File: src/rtl/stage_seq_pkg.sv
// Shared types and helpers for the packet-parser stage sequencer.
`default_nettype none

package stage_seq_pkg;

    typedef enum logic [1:0] {
        IDLE = 2'd0,
        ARM  = 2'd1,
        RUN  = 2'd2,
        HOLD = 2'd3
    } seq_state_t;

    // clog2 clamped to at least one bit so single-value counters stay legal vectors
    function automatic int safe_clog2(input int value);
        int r;
        r = $clog2(value);
        return (r < 1) ? 1 : r;
    endfunction

endpackage

`default_nettype wire

File: src/rtl/stage_sequencer.sv
// One-hot stage-enable sequencer: a tuser header pulse arms it, then each stage
// is enabled for DWELL unstalled cycles, with busy/done/overrun status.
`default_nettype none

module stage_sequencer
    import stage_seq_pkg::*;
#(
    parameter int NUM_STAGES = 4,
    parameter int DWELL      = 1,
    parameter bit HOLD_LAST  = 1'b1
) (
    input  logic                  clk,
    input  logic                  rst,
    input  logic                  tuser,
    input  logic                  stall,
    input  logic                  abort,
    output logic [NUM_STAGES-1:0] stage_ready,
    output logic                  busy,
    output logic                  done,
    output logic                  overrun
);

    localparam int IDX_W = safe_clog2(NUM_STAGES);
    localparam int CNT_W = safe_clog2(DWELL);
    localparam logic [IDX_W-1:0] LAST_IDX = IDX_W'(NUM_STAGES - 1);
    localparam logic [CNT_W-1:0] LAST_CNT = CNT_W'(DWELL - 1);

    if ((NUM_STAGES < 2) || (NUM_STAGES > 32)) begin : g_bad_num_stages
        $error("stage_sequencer: NUM_STAGES must be in 2..32");
    end
    if ((DWELL < 1) || (DWELL > 16)) begin : g_bad_dwell
        $error("stage_sequencer: DWELL must be in 1..16");
    end

    seq_state_t            state_q, state_d;
    logic [IDX_W-1:0]      idx_q, idx_d;
    logic [CNT_W-1:0]      cnt_q, cnt_d;
    logic [NUM_STAGES-1:0] stage_ready_q, stage_ready_d;
    logic                  busy_q, busy_d;
    logic                  done_q, done_d;
    logic                  overrun_q, overrun_d;

    always_comb begin
        state_d       = state_q;
        idx_d         = idx_q;
        cnt_d         = cnt_q;
        done_d        = 1'b0;
        overrun_d     = 1'b0;
        stage_ready_d = '0;

        if (abort) begin
            state_d = IDLE;
            idx_d   = '0;
            cnt_d   = '0;
        end else if (tuser) begin
            state_d   = ARM;
            idx_d     = '0;
            cnt_d     = '0;
            overrun_d = (state_q == ARM) || (state_q == RUN);
        end else if (!stall) begin
            case (state_q)
                ARM: begin
                    state_d = RUN;
                    idx_d   = '0;
                    cnt_d   = '0;
                end
                RUN: begin
                    if (cnt_q != LAST_CNT) begin
                        cnt_d = cnt_q + 1'b1;
                    end else begin
                        cnt_d = '0;
                        if (idx_q == LAST_IDX) begin
                            // HOLD keeps idx at the final stage so the enable stays decoded
                            state_d = HOLD_LAST ? HOLD : IDLE;
                            if (!HOLD_LAST) begin
                                idx_d = '0;
                            end
                        end else begin
                            idx_d  = idx_q + 1'b1;
                            done_d = (idx_d == LAST_IDX);
                        end
                    end
                end
                default: ;
            endcase
        end

        busy_d = (state_d == ARM) || (state_d == RUN);
        for (int i = 0; i < NUM_STAGES; i++) begin
            stage_ready_d[i] = ((state_d == RUN) || (state_d == HOLD)) &&
                               (idx_d == IDX_W'(NUM_STAGES - 1 - i));
        end
    end

    always_ff @(posedge clk or negedge rst) begin
        if (!rst) begin
            state_q       <= IDLE;
            idx_q         <= '0;
            cnt_q         <= '0;
            stage_ready_q <= '0;
            busy_q        <= 1'b0;
            done_q        <= 1'b0;
            overrun_q     <= 1'b0;
        end else begin
            state_q       <= state_d;
            idx_q         <= idx_d;
            cnt_q         <= cnt_d;
            stage_ready_q <= stage_ready_d;
            busy_q        <= busy_d;
            done_q        <= done_d;
            overrun_q     <= overrun_d;
        end
    end

    assign stage_ready = stage_ready_q;
    assign busy        = busy_q;
    assign done        = done_q;
    assign overrun     = overrun_q;

endmodule

`default_nettype wire

File: config.mk
export PLATFORM = ihp-sg13g2
export DESIGN_NAME = stage_sequencer
export DESIGN_NICKNAME = d
export VERILOG_FILES = /design/src/rtl/stage_seq_pkg.sv /design/src/rtl/stage_sequencer.sv
export SDC_FILE = /design/constraint.sdc
export NUM_CORES = 1
export LEC_CHECK = 0
export BUFFER_PORTS_ARGS = -buffer_cell sg13g2_buf_1
export CAP_MARGIN = 10
export CORE_AREA = 20 20 83 86
export CTS_CLUSTER_SIZE = 7
export DETAILED_ROUTE_END_ITERATION = 10
export DIE_AREA = 0 0 103 106
export GPL_ROUTABILITY_DRIVEN = 1
export GPL_TIMING_DRIVEN = 0
export SLEW_MARGIN = 0
export SYNTH_ARGS = -nofsm -noshare
export SYNTH_HDL_FRONTEND = slang
export SYNTH_SLANG_ARGS = --single-unit
File: constraint.sdc
create_clock -name clk -period 0.9 [get_ports clk]
set_input_delay 0.135 -clock clk [delete_from_list [all_inputs] [get_ports clk]]
set_output_delay 0.135 -clock clk [all_outputs]
set_load 0.03 [all_outputs]
======== Word-level counts from Yosys, hierarchy flattened ========
Index checks and enable logic that the tools add are counted.
storage, ports and cells
  word-level logic and storage cells ...... 55
  register bits after elaboration ......... 12
operators by class
  equal/unequal tests ..................... 11
  reduce and logical (&&, ||, !) cells .... 10
  $add $sub $neg .......................... 2
  muxes and demuxes ....................... 25
operator list
  kind                                                    count
  two-way mux 2 bit                                       10
  == test 2 bit (second input constant)                   7
  two-way mux 1 bit                                       12
  one-hot mux 2 bit (2 select lines)                      2
  == test 2 x 1 -> 1 bit (second input constant)          3
  logical AND 1 bit                                       4
  nonzero test 4 bit                                      1
  logical OR 1 bit                                        3
  inequality test 3 x 2 -> 1 bit (second input constant)  1
  adder 2 x 1 -> 2 bit (second input constant)            1
  zero test 2 bit                                         1
  one-hot mux 1 bit (2 select lines)                      1
  AND reduction 2 bit                                     1
  adder 1 bit (second input constant)                     1

======== Logic depth before layout (Yosys ltp) ========
Gate-level depths: netlist (run 1).
  depth in word-level cells ............... 10
  gate-level depth with buffers ........... 4
  mapped depth without buffers ............ 3

======== Worst setup path before layout (run 1) ========
Ideal clock, no wire load.
  path type ............................... reg-to-reg
  start ................................... register state_q[1]
  end ..................................... register idx_q[0]
  slack ................................... 0.218 ns
  stages on the path, launching flop included .. 5
  required time ........................... 0.762 ns
  data arrival time ....................... 0.545 ns
  setup time .............................. 0.138 ns
  path through ............................ dfrbpq_1 > buf_16 > nand2b_2 > o21ai_1 > a221oi_1
on the way
  cells in the longest elaborated chain, start to end .. 5
  elaborated cells between the ends (all ways) .. 6
  those cells by class .................... eq/ne: 2; mux: 4
RTL lines
  what                                                     RTL line                source
  start, declared                                          stage_sequencer.sv:35   seq_state_t state_q, state_d;
  start signal, assigned                                   stage_sequencer.sv:105  state_q <= state_d;
  == test 2 bit or == test 2 x 1 -> 1 bit (tied branches)  stage_sequencer.sv:61   case (state_q)
  one-hot mux 2 bit (2 select lines) *                     stage_sequencer.sv:61
  two-way mux 2 bit *                                      stage_sequencer.sv:60   end else if (!stall) begin
  two-way mux 2 bit *                                      stage_sequencer.sv:55   end else if (tuser) begin
  two-way mux 2 bit *                                      stage_sequencer.sv:51   if (abort) begin
  named net idx_d[0]                                       stage_sequencer.sv:36   logic [IDX_W-1:0] idx_q, idx_d;
  end signal, assigned                                     stage_sequencer.sv:106  idx_q <= idx_d;
  end, declared                                            stage_sequencer.sv:36
The timed path passes the listed nets; every way through them passes the cells marked *.
A chain may end at the register's enable or synchronous reset.

======== Worst setup path in the final report (run 1) ========
  start ................................... register idx_q[0]
  end ..................................... register idx_q[0]
on the way
  cells in the longest elaborated chain, start to end .. 7
  elaborated cells between the ends (all ways) .. 8
  those cells by class .................... add/sub: 1; eq/ne: 1; mux: 6
RTL lines
  what                                                   RTL line                                      source
  adder 2 x 1 -> 2 bit or == test 2 bit (tied branches)  stage_sequencer.sv:79, stage_sequencer.sv:72
  two-way mux 2 bit                                      stage_sequencer.sv:72                         if (idx_q == LAST_IDX) begin
  two-way mux 2 bit                                      stage_sequencer.sv:68                         if (cnt_q != LAST_CNT) begin
  one-hot mux 2 bit (2 select lines)                     stage_sequencer.sv:61
  two-way mux 2 bit *                                    stage_sequencer.sv:60
  two-way mux 2 bit *                                    stage_sequencer.sv:55
  two-way mux 2 bit *                                    stage_sequencer.sv:51
  named net idx_d[0]                                     stage_sequencer.sv:36
Marked as above.

==> metrics, run 1 <==
highest clock rate=1220 MHz; Crit Reg-Reg Endpoint=idx_q[0]; first-pass GRT wire length=2.71 mm; Die H=106 um; synthesis warning total=1; num ports=12; clk slew on worst S/H paths=0.06 ns; Final Cell Area=0.00115 mm^2; LEAKAGE=167 nW; Hold Fails Final Rpt=0; H-tree depth=1; Layout area overhead=16.1%; TritonCTS buffer count=3; CP Launch Type=flip-flop; clock skew=between 0.002 and 0.0025 ns; Synth area leader=dfrbpq_1; Unique masters post-synth=21; Final setup viols=0; Max-cap violations=0; max-fanout violation count=0; R2R Setup Slk=around 0.083 ns; # nets final=78; number of global-route vias before repair=450; FF-to-FF path depth=5; root buf cell=buf_2; WS Path Type=reg2reg; placed cell area=0.00109 mm^2; Final Util=0.304; GRT overflow=0; sequential share of the synthesized area=0.545; Critical R2R Launch=idx_q[0]; hold_sp=abort; Worst IR Drop VDD=1.06 mV; main area contributors after synthesis=dfrbpq_1 54%, a21oi_1 5.5%, nor2_1 5.1%; Die Wd=103 um; worst skew pair latency=roughly 0.16 ns; routability-driven placement congestion ratio=0.479; hpwl dp=1.30 mm; antenna violations before repair=0; IO buf count=11; DR vias/cell=5.94; routed len/inst=22.5 um; CP max FO=8; initial drt markers=37; WP data arrival=0.85 ns; post-synthesis instance area=989 um^2; Post-DRT Antenna Nets=0; post-route minimum period=roughly 0.82 ns; DR DRC count=0; Syn Nets=59; GR Util All Layers=0.0234; routed vias=428; Worst Setup End Kind=flip-flop; crit share post-route=0.908; outcome=completed; Hold Path End=busy; RSZ-0062 raised after global routing=false; row count=16; Max Buffers Root-to-Sink=2; PD cells=782 mW/mm^2; measured slew at the worst slew-check pin=roughly 0.21 ns; cells after synthesis=54; post-CTS setup buffers=0; Core ar.=0.00377 mm^2; Initial Utilization=0.262; hold-fix buffer count after cts=0; total wire length=1.62 mm; Yosys top cell area share=0.545; Seq cells post-synth=11; max-slew violations=0; clock sink count=11; average size of a mapped cell=around 18 um^2; n_diodes=0; # Taps=0; DRT Pass-1 Iters=3; share of layout cells above drive strength 1=0.153; CTS tree=built; largest net degree at the start of global routing=9; worst hold path cell count=2; Hold Crit Class=in2reg; CP Data Required Time=between 0.9 and 1 ns; Max-slew headroom=0.916; die area=0.0109 mm^2
[cell type report]
class / instances / area, um^2
sequential: 11 / 541
buffer: 2 / 68.9
clock inverter: 1 / 5.44
clock buffer: 3 / 27.2
inverter: 4 / 21.8
multi-input combinational: 37 / 365
fill: 266 / 2630
timing repair buffer: 14 / 120
[timing repair]
item	in CTS	in global routing
setup endpoints to repair	3	3
resized for setup	2	4
pin swaps	0	1
[layout by cell type (no fill, tap or decap)]
master / instances
and2_1: 1
a221oi_1: 2
a21oi_1: 6
buf_1: 12
nand3_1: 1
xnor2_1: 1
dfrbpq_2: 1
dfrbpq_1: 10
nor4_1: 1
a21o_1: 1
nand2_1: 2
buf_2: 4
nor3_1: 2
o21ai_1: 2
buf_8: 2
nand2b_2: 2
inv_1: 5
nand3b_1: 2
nand2b_1: 4
or2_1: 1
nor2_1: 7
nor2_2: 1
or3_1: 1
buf_16: 1
[cell families (layout without fill, tap and decap cells)]
kind of cell | after synthesis | in the layout | share of synthesized area
AO/OA/AOI/OAI | 11 | 11 | 0.116
XOR/XNOR | 1 | 1 | 0.0147
buffers and inverters | 6 | 24 | 0.0917
flip-flops | 11 | 11 | 0.545
AND/OR/NAND/NOR | 25 | 25 | 0.233
[per-layer routing]
layer	up-vias	wire length (um)	GRT usage	share of wire
Metal5	-	0	0	0
Metal4	0	9	0	0.0056
Metal3	2	740	0.0319	0.46
Metal2	201	871	0.0671	0.54
Metal1	225	-	-	-
[stage by stage]
step | TNS (ns) | total power, mW | hold WS, ns | instances | setup slack (ns)
finish | 0 | 0.898 | 0.146 | 72 | 0.0827
floorplan | 0 | 0.719 | 0.188 | 54 | 0.218
CTS | 0 | 0.902 | 0.146 | 72 | 0.0192
detailed placement | -0.0530 | 0.745 | 0.319 | 68 | -0.0530
global placement | 0 | 0.740 | 0.308 | 65 | 0.149
global route | 0 | 0.929 | 0.156 | 72 | 0.0180
[cell usage after synthesis, drive strengths merged]
cell type / count
a21o: 1
a21oi: 6
a221oi: 2
and2: 1
buf: 2
dfrbpq: 11
inv: 4
nand2: 2
nand2b: 6
nand3: 1
nand3b: 2
nor2: 8
nor3: 2
nor4: 1
o21ai: 2
or2: 1
or3: 1
xnor2: 1
[worst max-delay path by stage]
stage                           from  endpoint  slack, ns  cells past startpoint
final                       idx_q[0]  idx_q[0]       0.08                      5
after CTS                 state_q[1]  idx_q[0]       0.02                      5
after global placement    state_q[0]  idx_q[0]       0.15                      3
after global routing        idx_q[0]  idx_q[0]       0.02                      5
after floorplan           state_q[1]  idx_q[0]       0.22                      4
after detailed placement  state_q[1]  idx_q[0]      -0.05                      5
[critical path: stages (launching register included)]
cell      delay [ns]
dfrbpq_1        0.20
buf_8           0.07
buf_2           0.11
nand2b_1        0.10
o21ai_1         0.11
a221oi_1        0.10
[flip-flops by register name, indices dropped and copies added (netlist names)]
name         cells
stage_ready      4
overrun          1
state_q          2
done             1
idx_q            2
busy             1
[where the power goes]
group / internal (mW) / switching [mW]
registers: 0.668 / 0.00551
logic: 0.0256 / 0.0365
clock network: 0.0697 / 0.0922
Note: power is estimated with default switching activity, not from simulation.
==> inputs of run 2 (changes only) <==
==> constraint.sdc (replaced) <==
create_clock -name clk -period 0.8 [get_ports clk]
set_input_delay 0.12 -clock clk [delete_from_list [all_inputs] [get_ports clk]]
set_output_delay 0.12 -clock clk [all_outputs]
set_load 0.03 [all_outputs]
==> run 2 against run 1 <==
Net effect: routed wire length rose by 3.6%; register-to-register slack got worse by 0.04 ns; total power grew 12%; clock skew is 0.0012 ns lower; clock power up 12%; global-route usage barely moved; critical path type unchanged; sequential power increased by 13%; hold slack lost 0.015 ns; combinational power increased by 4.0%; maximum frequency is 8.1% higher; setup slack worse by 0.039 ns.
==> metrics, run 2 (synthesis gave the netlist of run 1 again) <==
Final setup viols=0; antenna violations before repair=0; DRT Pass-1 Iters=4; FF-to-FF path depth=3; R2R Setup Slk=0.04 ns; CTS tree=built; setup ws final=0.0441 ns; CP Data Required Time=between 0.8 and 0.9 ns; hold-fix buffer count after cts=0; outcome=completed; Hold Fails Final Rpt=0; Post-DRT Antenna Nets=0; # nets final=79; row count=16; IO buf count=11; DR vias/cell=5.92; hpwl dp=1.30 mm; PD cells=just over 900 mW/mm^2; WS Path Type=reg2reg; clock skew=approximately 0.001 ns; worst skew pair latency=around 0.16 ns; clock sink count=11; root buf cell=buf_2; share of layout cells above drive strength 1=0.123; Layout area overhead=12.5%; CP max FO=7; WHS=around 0.13 ns; CP max stage cell=dfrbpq_1; Final Util=0.295; Die H=around 110 um; WP data arrival=0.77 ns; cell count along the critical path=3; highest clock rate=~1300 MHz; RSZ-0062 raised after global routing=true; Buffers & Inverters on Critical Path=0; # Taps=0; Max Buffers Root-to-Sink=2; pre-CTS WS=-0.153 ns; GR Util All Layers=0.0236; routed len/inst=23.0 um; largest net degree at the start of global routing=9; n_diodes=0; TritonCTS buffer count=3; Core ar.=approximately 0.0038 mm^2; commonest non-fill, non-tap cell in the layout=buf_1; Max-slew headroom=0.915; CP delay by family, top=flip-flops; Die Wd=103 um; initial drt markers=48; routability-driven placement congestion ratio=0.479; DR DRC count=0; max-fanout violation count=0; clk slew on worst S/H paths=roughly 0.06 ns; CP Launch Type=flip-flop; measured slew at the worst slew-check pin=0.214 ns; Initial Utilization=0.262; num ports=12; first-pass GRT wire length=2.73 mm; crit share post-route=0.945; GRT overflow=0; highest-count cells in the layout ignoring fill and taps=15 x buf_1, 9 x dfrbpq_1, 7 x nor2_1; post-route minimum period=around 0.76 ns; max reg flops=4; LEAKAGE=168 nW; worst hold path cell count=2; number of global-route vias before repair=between 400 and 500; max-slew violations=0; total wire length=1.68 mm; Worst path max stage delay=0.26 ns; Worst IR Drop VDD=1.19 mV; die area=0.0109 mm^2; H-tree depth=1; Max-cap violations=0; crit-path cells=nand2b_1 -> o21ai_1 -> a221oi_1; Worst Setup End Kind=flip-flop; routed vias=approximately 430; Hold Crit Class=in2reg
## run 2: worst reg2reg max path: stages, from the launching register on
cell and delay (ns):
dfrbpq_1 0.26, nand2b_1 0.12, o21ai_1 0.07, a221oi_1 0.16
## run 2: stage by stage
stage	setup TNS (ns)	power, mW	instance area (um^2)	cells
after floorplan	0	0.809	989	54
after global placement	0	0.833	1070	65
after detailed placement	-0.403	0.838	1090	68
after CTS	0	1.01	1100	71
after global routing	-0.0206	1.04	1110	73
final	0	1.01	1110	73
## run 2: what timing repair did
item | 4_1_cts | 5_1_grt
setup buffers | 0 | 3
pin swaps | 1 | 2
setup endpoints to repair | 8 | 3
gates resized for setup | 6 | 2
hold endpoints to repair | 0 | 0
## run 2: final cells by class
type	count	area, um^2
Clock inverter	1	5.44
Clock buffer	3	27.2
Timing Repair Buffer	17	156
Fill cell	269	2660
Sequential cell	11	543
Inverter	4	21.8
Multi-Input combinational cell	37	359
## run 2: worst paths after layout
| kind | endpoint | from |
|---|---|---|
| max in group asynchronous | busy | rst |
| max | idx_q[0] | idx_q[1] |
| max reg2reg | idx_q[0] | idx_q[1] |
| min | busy | abort |
| min reg2reg | done | idx_q[0] |
| min in group asynchronous | stage_ready[3] | rst |
## run 2: per-layer routing
metal	track usage	up-vias	wire length [um]
Metal4	0	0	10
Metal1	-	228	-
Metal5	0	-	0
Metal2	0.0662	202	906
Metal3	0.0332	2	763
## run 2: where the power goes
part | total (mW) | switching [mW] | internal [mW]
combinational | 0.0647 | 0.0405 | 0.0242
clock | 0.182 | 0.104 | 0.0784
sequential | 0.760 | 0.00638 | 0.753
==> inputs of run 3 (changes only) <==
--- a/config.mk
+++ b/config.mk
@@ -13,6 +13,7 @@
 export DIE_AREA = 0 0 103 106
 export GPL_ROUTABILITY_DRIVEN = 1
 export GPL_TIMING_DRIVEN = 0
+export SETUP_SLACK_MARGIN = 0.15
 export SLEW_MARGIN = 0
 export SYNTH_ARGS = -nofsm -noshare
 export SYNTH_HDL_FRONTEND = slang
==> run 3 against run 2 <==
Net effect: the run now ends with negative setup slack unresolved; global-route usage is 0.11 points lower; total power increased by 1.8%; maximum frequency shrank 6.0%; setup slack got worse by 0.048 ns; critical path type unchanged; critical endpoint is now stage_ready[1]; highest routed layer unchanged.
==> metrics, run 3 (synthesis gave the netlist of run 1 again) <==
outcome=finished with violations; failing checks=negative setup slack; max reg flops=4; Final setup viols=1; final cell count without fillers=81; Hold Fails Final Rpt=0; WP data arrival=0.85 ns; num ports=12; crit share post-route=1.00; number of global-route vias before repair=436; commonest non-fill, non-tap cell in the layout=buf_1; TritonCTS buffer count=3; routed len/inst=20.7 um; CP Launch Type=flip-flop; GR Util All Layers=0.0225; setup TNS=-0.00393 ns; largest net degree at the start of global routing=9; clock skew=0.00306 ns; Die H=between 100 and 150 um; RSZ-0062 raised after global routing=true; highest clock rate=around 1200 MHz; routability-driven placement congestion ratio=~0.47; CTS tree=built; share of layout cells above drive strength 1=0.235; # nets final=87; GRT Max-Usage Layer=Metal2; H-tree depth=1; # Taps=0; DR vias/cell=5.40; total wire length=approximately 1.7 mm; Max Buffers Root-to-Sink=2; CP max FO=7; row count=16; Layout area overhead=31.2%; Hold Crit Class=in2reg; hold-fix buffer count after cts=0; root buf cell=buf_2; first-pass GRT wire length=2.67 mm; initial drt markers=41; CP Data Required Time=0.84 ns; measured slew at the worst slew-check pin=roughly 0.23 ns; Metal3 Use GR=0.0359; Core ar.=about 0.0038 mm^2; Max-slew headroom=0.910; Final Util=0.344; IO buf count=11; highest-count cells in the layout ignoring fill and taps=18 x buf_1, 8 x dfrbpq_1, 6 x nor2_1, 6 x buf_2; Worst Setup End Kind=flip-flop; clk slew on worst S/H paths=0.06 ns; DRT Pass-1 Iters=4; hpwl dp=1.17 mm; worst skew pair latency=0.16 ns; Metal2 GRT Util=0.0575; Post-DRT Antenna Nets=0; routed vias=437; n_diodes=0; fillers=255; DR DRC count=0; Worst IR Drop VDD=4.64 mV; clock sink count=11; PD cells=790 mW/mm^2; max-slew violations=0; die area=0.0109 mm^2; LEAKAGE=161 nW; WS Path Type=reg2reg; post-route minimum period=approximately 0.80 ns; antenna violations before repair=0; max-fanout violation count=0; Max-cap violations=0; Metal4 GRT Util=0; GRT overflow=0; setup ws final=-0.00393 ns; Die Wd=103 um; Placed Instances=68; Initial Utilization=0.262
-- run 3: changes by cell type in the layout (fill, tap and decap cells not counted), moves of 2 or more --
cell | before | now
buf_16 | 0 | 3
buf_1 | 15 | 18
buf_2 | 3 | 6
a21oi_2 | 0 | 2
a21oi_1 | 6 | 4
-- run 3: worst max-delay path, stage by stage, from the launching register on --
cell	delay (ns)
dfrbpq_1	0.20
buf_8	0.08
buf_16	0.06
nand2b_1	0.08
buf_1	0.09
nand2b_1	0.09
a21oi_1	0.08
-- run 3: layout make-up --
class / count / area, um^2 / share of cell area
Buffer: 2 / 68.9 / 0.0531
Clock buffer: 3 / 27.2 / 0.0210
Clock inverter: 1 / 5.44 / 0.00420
Inverter: 4 / 21.8 / 0.0168
Multi-Input combinational cell: 37 / 381 / 0.294
Sequential cell: 11 / 544 / 0.420
Timing Repair Buffer: 23 / 249 / 0.192
-- run 3: stage by stage --
stage / setup slack [ns] / hold WS [ns] / power (mW) / instance area, um^2
after detailed placement: -0.0774 / 0.306 / 0.838 / 1090
final: -0.00393 / 0.134 / 1.03 / 1300
after CTS: 0.0148 / 0.130 / 1.03 / 1240
after global routing: -0.0727 / 0.136 / 1.05 / 1300
after global placement: 0.0608 / 0.293 / 0.836 / 1070
after floorplan: 0.157 / 0.173 / 0.811 / 992
-- run 3: layer usage --
metal | up-vias | wire (um)
Metal5 | - | 0
Metal4 | 0 | 3
Metal3 | 2 | 742
Metal2 | 191 | 931
Metal1 | 244 | -
-- run 3: final timing paths --
check	from	end	slack, ns	depth (start not counted)
max	idx_q[0]	stage_ready[1]	-0.004	6
min	abort	busy	0.13	2
max reg2reg	idx_q[0]	stage_ready[1]	-0.004	6
min reg2reg	idx_q[1]	stage_ready[2]	0.31	1
max in group asynchronous	rst	busy	0.32	2
min in group asynchronous	rst	stage_ready[0]	0.18	1
-- run 3: power breakdown --
group          internal, mW  switching, mW
Sequential            0.753        0.00589
Clock                0.0785          0.107
Combinational        0.0345         0.0456
Total                 0.866          0.159
-- run 3: repair_timing --
action / in CTS / in global routing
gates resized for setup: 9 / 7
pin swaps: 4 / 4
endpoints found under the hold margin: 0 / 0
setup buffers: 5 / 4
endpoints found under the setup margin: 11 / 11
